File: config.mk
export PLATFORM = ihp-sg13g2
export DESIGN_NAME = buff_fifo
export DESIGN_NICKNAME = d
export VERILOG_FILES = /design/src/rtl/buff_fifo.sv
export SDC_FILE = /design/constraint.sdc
export NUM_CORES = 1
export LEC_CHECK = 0
export BUFFER_PORTS_ARGS = -buffer_cell sg13g2_buf_2
export CAP_MARGIN = 20
export CORE_MARGIN = 30
export CORE_UTILIZATION = 65
export CTS_BUF_LIST = sg13g2_buf_4 sg13g2_buf_8 sg13g2_buf_16
export DETAILED_ROUTE_END_ITERATION = 8
export MAX_ROUTING_LAYER = Metal4
export PLACE_DENSITY_LB_ADDON = 0.25
export SLEW_MARGIN = 20
export SYNTH_ARGS = -nofsm -noshare
export SYNTH_HDL_FRONTEND = slang
export SYNTH_SLANG_ARGS = --single-unit
File: constraint.sdc
create_clock -name clk -period 2.2 [get_ports clk]
set_input_delay 0.22 -clock clk [delete_from_list [all_inputs] [get_ports clk]]
set_output_delay 0.22 -clock clk [all_outputs]
set_load 0.05 [all_outputs]
File: src/rtl/buff_fifo.sv
// Parametrised first-word-fall-through valid/ready FIFO with fill level and watermarks.
// Define BUFF_FIFO_FLUSH_EN to enable the synchronous flush input; otherwise flush is ignored.
module buff_fifo #(
    parameter int unsigned DATA_WIDTH    = 8,
    parameter int unsigned DEPTH         = 16,
    parameter int unsigned AFULL_THRESH  = DEPTH - 2,
    parameter int unsigned AEMPTY_THRESH = 2,
    localparam int unsigned LVL_W        = $clog2(DEPTH) + 1
) (
    input  logic                  clk,
    input  logic                  rst,
    input  logic [DATA_WIDTH-1:0] data_i,
    input  logic                  valid_in,
    output logic                  ready_in,
    output logic [DATA_WIDTH-1:0] data_o,
    output logic                  valid_out,
    input  logic                  ready_out,
    input  logic                  flush,
    output logic [LVL_W-1:0]      level,
    output logic                  almost_full,
    output logic                  almost_empty
);

    localparam int unsigned AW    = $clog2(DEPTH);
    localparam int unsigned PTR_W = AW + 1;

    if (DEPTH < 2 || (DEPTH & (DEPTH - 1)) != 0) begin : g_depth_check
        $error("buff_fifo: DEPTH must be a power of two and at least 2");
    end

    logic [DATA_WIDTH-1:0] mem [DEPTH];
    logic [PTR_W-1:0]      wr_ptr;
    logic [PTR_W-1:0]      rd_ptr;
    logic                  full;
    logic                  empty;
    logic                  wr_fire;
    logic                  rd_fire;
    logic                  do_flush;

`ifdef BUFF_FIFO_FLUSH_EN
    assign do_flush = flush;
`else
    logic unused_flush;
    assign unused_flush = flush;
    assign do_flush     = 1'b0;
`endif

    // Wrap bit distinguishes full from empty when the index bits match
    assign empty = (wr_ptr == rd_ptr);
    assign full  = (wr_ptr[AW] != rd_ptr[AW]) && (wr_ptr[AW-1:0] == rd_ptr[AW-1:0]);

    assign ready_in  = !full;
    assign valid_out = !empty;
    assign wr_fire   = valid_in && ready_in;
    assign rd_fire   = valid_out && ready_out;

    assign data_o = mem[rd_ptr[AW-1:0]];

    assign level        = LVL_W'(wr_ptr - rd_ptr);
    assign almost_full  = (level >= LVL_W'(AFULL_THRESH));
    assign almost_empty = (level <= LVL_W'(AEMPTY_THRESH));

    // Storage is not reset; stale writes beyond a flush/reset are unreachable via the pointers
    always_ff @(posedge clk) begin
        if (wr_fire) begin
            mem[wr_ptr[AW-1:0]] <= data_i;
        end
    end

    always_ff @(posedge clk) begin
        if (rst) begin
            wr_ptr <= '0;
            rd_ptr <= '0;
        end else if (do_flush) begin
            wr_ptr <= '0;
            rd_ptr <= '0;
        end else begin
            if (wr_fire) begin
                wr_ptr <= wr_ptr + PTR_W'(1);
            end
            if (rd_fire) begin
                rd_ptr <= rd_ptr + PTR_W'(1);
            end
        end
    end

endmodule

==> results.md, run 1 <==
- Worst relative slew slack: 62.54%
- Die outline area: 39550 um2
- Global route total overflow: 0
- Total non-filler cell area in the finished layout: 14960 um2
- Max-fanout violation count: 1
- Outcome: finished, violations left
- Routed vias: 4311
- Number of tapcells: 0
- Number of cell instances on the worst register-to-register path: 5
- Synth top area cells: sg13g2_dfrbpq_1 (56%), sg13g2_mux2_1 (19%), sg13g2_mux4_1 (12%), sg13g2_buf_8 (2.1%), sg13g2_buf_1 (1.7%)
- Worst clock skew: 0.01417 ns
- Slew at the pin closest to its max-slew limit: around 0.94 ns
- Worst Setup Path Type: flip-flop to output port
- Effective utilization at floorplan: 66.63%
- Max Clk Rate: 479.0 MHz
- Die outline height: 198.9 um
- Clock share of power: between 30% and 40%
- Cell area after synthesis: 12530 um2
- Wire length of the first global-routing pass: 33.38 mm
- Count of final hold-check violations: 0
- Clock Pin Slew Worst Setup and Hold Paths: 0.04 ns
- Layout area overhead: 19.34%
- NetSw: 1.321 mW
- Setup violation total in the final timing report: 0
- DRT Pass-1 Iters: 4
- Via count of the first global-routing pass: 4597
- Total cell area at the placement stage: 13510 um2
- Final hold slack: 0.04018 ns
- HP Start: valid_in
- Synth Instances: 474
- Pin count of the biggest net entering global routing: 17
- Min-delay worst type: primary input to flip-flop
- Maximum level of the CTS H-tree: 5
- Depth of the worst hold-timing path: 4
- Count of cell types in the netlist: 29
- Kind of cell with the highest combined delay on the critical path: buffers and inverters
- Warning count from the yosys run: 1
- Antenna diode count: 0
- DRC Markers: 0
- Internal portion of total power: 5.769 mW
- Sequence of cells on the critical path: buf_2 -> buf_1 -> mux4_1 -> mux4_1 -> buf_2
- Top cell type by total area after synthesis: sg13g2_dfrbpq_1
- Failing checks: max-fanout violations
- Share of the yosys chip area belonging to registers: 55.50%
- TritonCTS clock tree: built
- Power Dens Cells: 474.1 nW/um2
- Clock latency on the worst-skew pair: 0.56 ns
- Count of final max-slew check failures: 0
- CTS Buffer Depth: 3
- Unrepaired setup endpoints after global routing: no
- Part of the total power dissipated in sequential elements: 53.8%
- Ratio of cells with drive above 1 in the final layout: 12.38%
- Max VDD drop: 0.003804 V
- Data arrival time of the critical path: approximately 1.9 ns
- Highest net fanout along the worst path: 7
- CORE AREA: 18810 um2
- Total number of nets in the final design: 704
- RePlAce Congestion: 0.6038
- Worst path buffer plus inverter count: 3
- Cts bufs inserted: 49
- Fin crit period: 2.088 ns
- Clock sink count: 142
- Top-Level Pins: 30
- Dpl hpwl: 15.07 mm
- Number of rows created at floorplan: 36
- Cell leakage power: around 360 nW
- GRT Util Overall: 10.33%
- Root cell of the clock tree: sg13g2_buf_4
- Count of state elements after synthesis: 142
- Part of the cycle the worst path needs: 94.90%
- Fin Setup TNS: 0 ns
- Worst path max stage delay: between 0.3 and 0.4 ns
- Launching element type of the critical path: flip-flop
- Area share of the leading cell type in the synthesized netlist: between 50 and 60%
- Combinational fraction of design power: roughly 11%
- Total power of the final layout: 7.091 mW
- Launch instance of the worst register-to-register path: wr_ptr[1]
- Max_cap viols: 0
- Die width: 198.9 um
- Final routed wire length divided by cell count: slightly above 30 um
- Critical Path Sink Type: output port
- Post-CTS setup buffers: 0
- Antenna violation net count after detailed routing: 0
- Aggregate routed wire length: about 21 mm
- Antenna violations before repair: 0
- Data required time of the critical path: between 1.5 and 2 ns
- Final Worst Setup Slack: about 0.11 ns
- Cell at the slowest stage of the critical path: sg13g2_dfrbpq_1
- Number of cells on the critical path: 5
- Share of total power consumed by net switching: between 10% and 20%
- Post-placement worst setup slack: 0.2653 ns
- Port-buffer cells: 28
- Post-Syn Area per Cell: 26.44 um2
- Number of DRC markers in iteration 0: 292
- Post-detailed-route via-to-cell ratio: 6.132
state kept, by name, indices dropped and copies added (netlist names), named ones only:
register and flops:
wr_ptr 5, rd_ptr 5, mem 128
placed cells by master, fill, tap and decap left out, types with 9 or more instances in the layout:
cell type               n
sg13g2_tiehi          142
sg13g2_dfrbpq_1       141
sg13g2_mux2_1         131
sg13g2_mux4_1          40
sg13g2_buf_1           34
sg13g2_buf_4           33
sg13g2_buf_2           33
sg13g2_inv_1           19
sg13g2_buf_16          16
sg13g2_nor2_1          12
sg13g2_nand3_1         10
sg13g2_dlygate4sd3_1   10
sg13g2_a21oi_1          9
sg13g2_o21ai_1          9
sg13g2_nand2_1          9
power groups by stage:
stage	Combinational, mW	Sequential, mW	Clock (mW)
after floorplan	0.618	3.80	0
after global placement	0.773	3.84	0
after detailed placement	0.780	3.85	0
after CTS	0.800	3.81	2.50
after global routing	0.846	3.82	2.63
final	0.796	3.81	2.48
area by class of cell:
class,count,area (um2)
sequential,142,6958
multi-input combinational,272,4917
fill,620,3854
clock buffer,49,1205
tie,142,1031
timing repair buffer,78,733.0
clock inverter,14,76.20
inverter,6,38.10
cell usage after synthesis:
cell               n
sg13g2_a21o_1      2
sg13g2_buf_8      11
sg13g2_dfrbpq_1  142
sg13g2_inv_1       5
sg13g2_nand3_1    10
sg13g2_xor2_1      7
sg13g2_a221oi_1    1
sg13g2_nor4_1      4
sg13g2_nor3_1      5
sg13g2_and4_1      3
sg13g2_xnor2_1     8
sg13g2_nor2b_1     8
sg13g2_buf_2       8
sg13g2_and2_1      2
sg13g2_nand2b_1    5
sg13g2_buf_1      29
sg13g2_a21oi_1     9
sg13g2_mux2_1    131
sg13g2_nand2_1     9
sg13g2_or4_2       1
sg13g2_mux4_1     40
sg13g2_tiehi       1
sg13g2_nand4_1     4
sg13g2_nand3b_1    1
sg13g2_nor2_1     12
sg13g2_o21ai_1     9
sg13g2_inv_4       1
sg13g2_nor2_2      1
sg13g2_buf_4       5
repair_timing:
action / in CTS / in global routing
gates resized for setup: 1 / 1
hold buffers: 10 / 0
setup endpoints to repair: 1 / 1
endpoints found under the hold margin: 37 / 0
kinds of logic after synthesis:
logic type             synth area share, %
AND/OR/NAND/NOR                      4.748
XOR/XNOR                             1.737
buffers and inverters                5.211
AO/OA/AOI/OAI                        1.621
flip-flops                           55.50
other                              0.05790
multiplexers                         31.12
per-layer routing:
layer   global-route usage (%)  vias up  wire, um
Metal5                       -        -         0
Metal4                 0.07826        0       912
Metal3                   11.31      121      8716
Metal2                   19.33     2008     11830
Metal1                       -     2182         -
worst register-to-register path, stage delays in order, from the launching register on:
cell	delay, ns
sg13g2_dfrbpq_1	0.27
sg13g2_xor2_1	0.20
sg13g2_or4_2	0.17
sg13g2_nor2_2	0.09
sg13g2_nor3_1	0.76
sg13g2_mux2_1	0.31
metrics by stage:
| step | utilization, % | instances |
|---|---|---|
| finish | 79.51 | 703 |
| global placement | 71.82 | 630 |
| floorplan | - | 615 |
| global route | 79.51 | 703 |
| detailed placement | 71.82 | 630 |
| CTS | 79.50 | 703 |
worst paths after layout:
check,to,slack (ns)
max,data_o[3],0.11
min,wr_ptr[0],0.04
max reg2reg,mem[12][0],0.28
min reg2reg,mem[11][1],0.32
Note: power is estimated with default switching activity, not from simulation.
==> run 2, diff against run 1 <==
PLACE_DENSITY_LB_ADDON = 0.15   (was 0.25)
SLEW_MARGIN = 10   (was 20)
==> run 2 against run 1 <==
Against the previous run:
- critical path depth unchanged
- sequential share of layout area fell by 0.074 points
- the flow still finishes with violations (max-fanout violations)
- sequential power hardly changed
- register-to-register slack worse by 0.10 ns
- worst hold slack got worse by 0.014 ns
- design area is 0.13% higher
- global-route usage grew 0.085 points
==> results.md, run 2 (synthesized netlist as in run 1, its figures left out) <==
- Outcome: finished, violations left
- Failing checks: max-fanout violations
- Min-delay worst type: primary input to flip-flop
- GRT Util Overall: 10.41% (+0.085 points)
- Die outline area: 39550 um2 (unchanged)
- Effective utilization at floorplan: 66.63% (unchanged)
- Worst relative slew slack: 56.41% (-6.1 points)
- Max_cap viols: 0 (unchanged)
- Flip-flop count of the largest register after layout: 128 (unchanged)
- Clock sink count: 142 (unchanged)
- Die width: 198.9 um (unchanged)
- Global route total overflow: 0 (unchanged)
- Part of the cycle the worst path needs: 94.88% (about the same)
- Layout area overhead: 19.50%
- Clock latency on the worst-skew pair: 0.56 ns (about the same)
- Most frequent cells in the layout: sg13g2_dfrbpq_1 (142), sg13g2_tiehi (142), sg13g2_mux2_1 (131)
- Top-Level Pins: 30 (unchanged)
- Count of final hold-check violations: 0 (unchanged)
- Clock Pin Slew Worst Setup and Hold Paths: 0.04 ns (about the same)
- Number of tapcells: 0 (unchanged)
- Critical Path Sink Type: output port
- Final routed wire length divided by cell count: 31.11 um (+1.9%)
- Dpl hpwl: 15.15 mm (+0.48%)
- Count of final max-slew check failures: 0 (unchanged)
- Max VDD drop: 0.01220 V (+220%)
- Total number of nets in the final design: 709 (+0.71%)
- Number of DRC markers in iteration 0: 352 (+21%)
- Wire length of the first global-routing pass: 33.24 mm (-0.41%)
- Routed vias: 4332 (+0.49%)
- Antenna violations before repair: 0 (unchanged)
- CORE AREA: 18810 um2 (unchanged)
- Data arrival time of the critical path: 1.87 ns (about the same)
- Worst path max stage delay: 0.35 ns (+0.03 ns)
- Max-fanout violation count: 1 (unchanged)
- Highest net fanout along the worst path: 8 (+1)
- Cell leakage power: 352.9 nW (-2.1%)
- Number of rows created at floorplan: 36 (unchanged)
- HP Start: data_i[2]
- Worst Setup Path Type: flip-flop to output port
- CTS Buffer Depth: 3 (unchanged)
- Launching element type of the critical path: flip-flop
- Port-buffer cells: 28 (unchanged)
- Antenna diode count: 0 (unchanged)
- Ratio of cells with drive above 1 in the final layout: 11.72% (-0.65 points)
- Footprint of the flip-flops and latches: 6956 um2 (about the same)
- Final Worst Setup Slack: 0.1126 ns (+0.0003650 ns)
- Via count of the first global-routing pass: 4611 (+0.30%)
- Die outline height: 198.9 um (unchanged)
- DRT Pass-1 Iters: 4 (unchanged)
- Power Dens Cells: 473.6 nW/um2 (about the same)
- FF-to-FF setup slack: 0.18 ns (-0.10 ns)
- Cts bufs inserted: 49 (unchanged)
- Post-detailed-route via-to-cell ratio: 6.119 (-0.22%)
- DRC Markers: 0 (unchanged)
- Slew at the pin closest to its max-slew limit: 1.093 ns (+0.1539 ns)
- Worst clock skew: 0.01060 ns (-0.003574 ns)
- Cell at the slowest stage of the critical path: sg13g2_dfrbpq_1
- Sequence of cells on the critical path: buf_8 -> buf_2 -> mux4_1 -> mux4_1 -> buf_2
- Antenna violation net count after detailed routing: 0 (unchanged)
- Pin count of the biggest net entering global routing: 17 (unchanged)
- Hold worst-path end: mem[14][2]
- Unrepaired setup endpoints after global routing: no
- Critical R2R Capture: mem[14][6]
- RePlAce Congestion: 0.5963 (-1.2%)
- Number of inserted filler cells in the final layout: 649 (+4.7%)
- Max Clk Rate: 479.1 MHz (about the same)
- Setup violation total in the final timing report: 0 (unchanged)
- Root cell of the clock tree: sg13g2_buf_4
- Number of cell instances on the worst register-to-register path: 5 (unchanged)
- Data required time of the critical path: 1.98 ns (about the same)
- Fin Setup TNS: 0 ns (unchanged)
- Launch instance of the worst register-to-register path: wr_ptr[1]
- Aggregate routed wire length: 22.02 mm (+2.6%)
- Core occupancy in the finished layout: 79.62% (+0.11 points)
- Maximum level of the CTS H-tree: 5 (unchanged)
- Area taken by multi-input logic gates: 4917 um2 (unchanged)
- Depth of the worst hold-timing path: 3 (-1)
- TritonCTS clock tree: built
- Fin crit period: 2.087 ns (-0.0003650 ns)
- Post-placement worst setup slack: 0.2091 ns (-0.05622 ns)
## run 2: cell count changes in the layout (fill, tap and decap cells not counted), sizes merged
cell	change
dlygate4sd3	-1
buf	+6
## run 2: layout make-up
type | instances | share of cell area, %
flip-flops and latches | 142 | 46.44
repair buffers | 83 | 5.039
clock inverters | 14 | 0.5088
inverters | 6 | 0.2544
multi-input cells | 272 | 32.83
tie cells | 142 | 6.881
clock buffers | 49 | 8.044
## run 2: power breakdown
group,internal (mW),total (mW),switching [mW]
clock,1.66,2.49,0.824
sequential,3.72,3.81,0.0841
combinational,0.384,0.798,0.413
## run 2: metrics by stage
step / hold slack [ns] / power [mW] / area (um2) / instances
finish: 0.02664 / 7.094 / 14980 / 708
detailed placement: 0.3100 / 4.631 / 13550 / 636
global placement: 0.3080 / 4.607 / 13550 / 636
global route: 0.01374 / 7.293 / 14980 / 708
floorplan: 0.2985 / 4.419 / 13560 / 615
CTS: 0.009151 / 7.106 / 14980 / 708
## run 2: per-layer routing
layer / share of wire (%) / up-vias / global-route usage [%] / wire, um
Metal2: 53 / 2011 / 19.02 / 11600
Metal3: 42 / 130 / 11.46 / 9260
Metal5: 0 / - / - / 0
Metal1: - / 2191 / - / -
Metal4: 5.3 / 0 / 0.4808 / 1162
## run 2: how the worst max path moves through the flow
stage | start | endpoint | slack (ns) | depth (start not counted)
CTS | flip-flop | data_o[2] | 0.08 | 5
floorplan | rd_ptr[0] | mem[14][0] | 0.57 | 9
detailed placement | rd_ptr[3] | mem[11][0] | 0.21 | 6
finish | flip-flop | data_o[2] | 0.11 | 5
global placement | wr_ptr[1] | mem[12][1] | 0.25 | 5
global route | flip-flop | data_o[2] | 0.005 | 5
## run 2: what timing repair did
action | 4_1_cts | 5_1_grt
hold buffers | 9 | 0
setup buffers | 0 | 0
hold endpoints to repair | 38 | 0
gates resized for setup | 0 | 0
## run 2: critical path, delay by kind of cell (launching register included)
kind | cells | cell delay, ns
buffers and inverters | 3 | 0.48
muxes | 2 | 0.47
DFF | 1 | 0.35
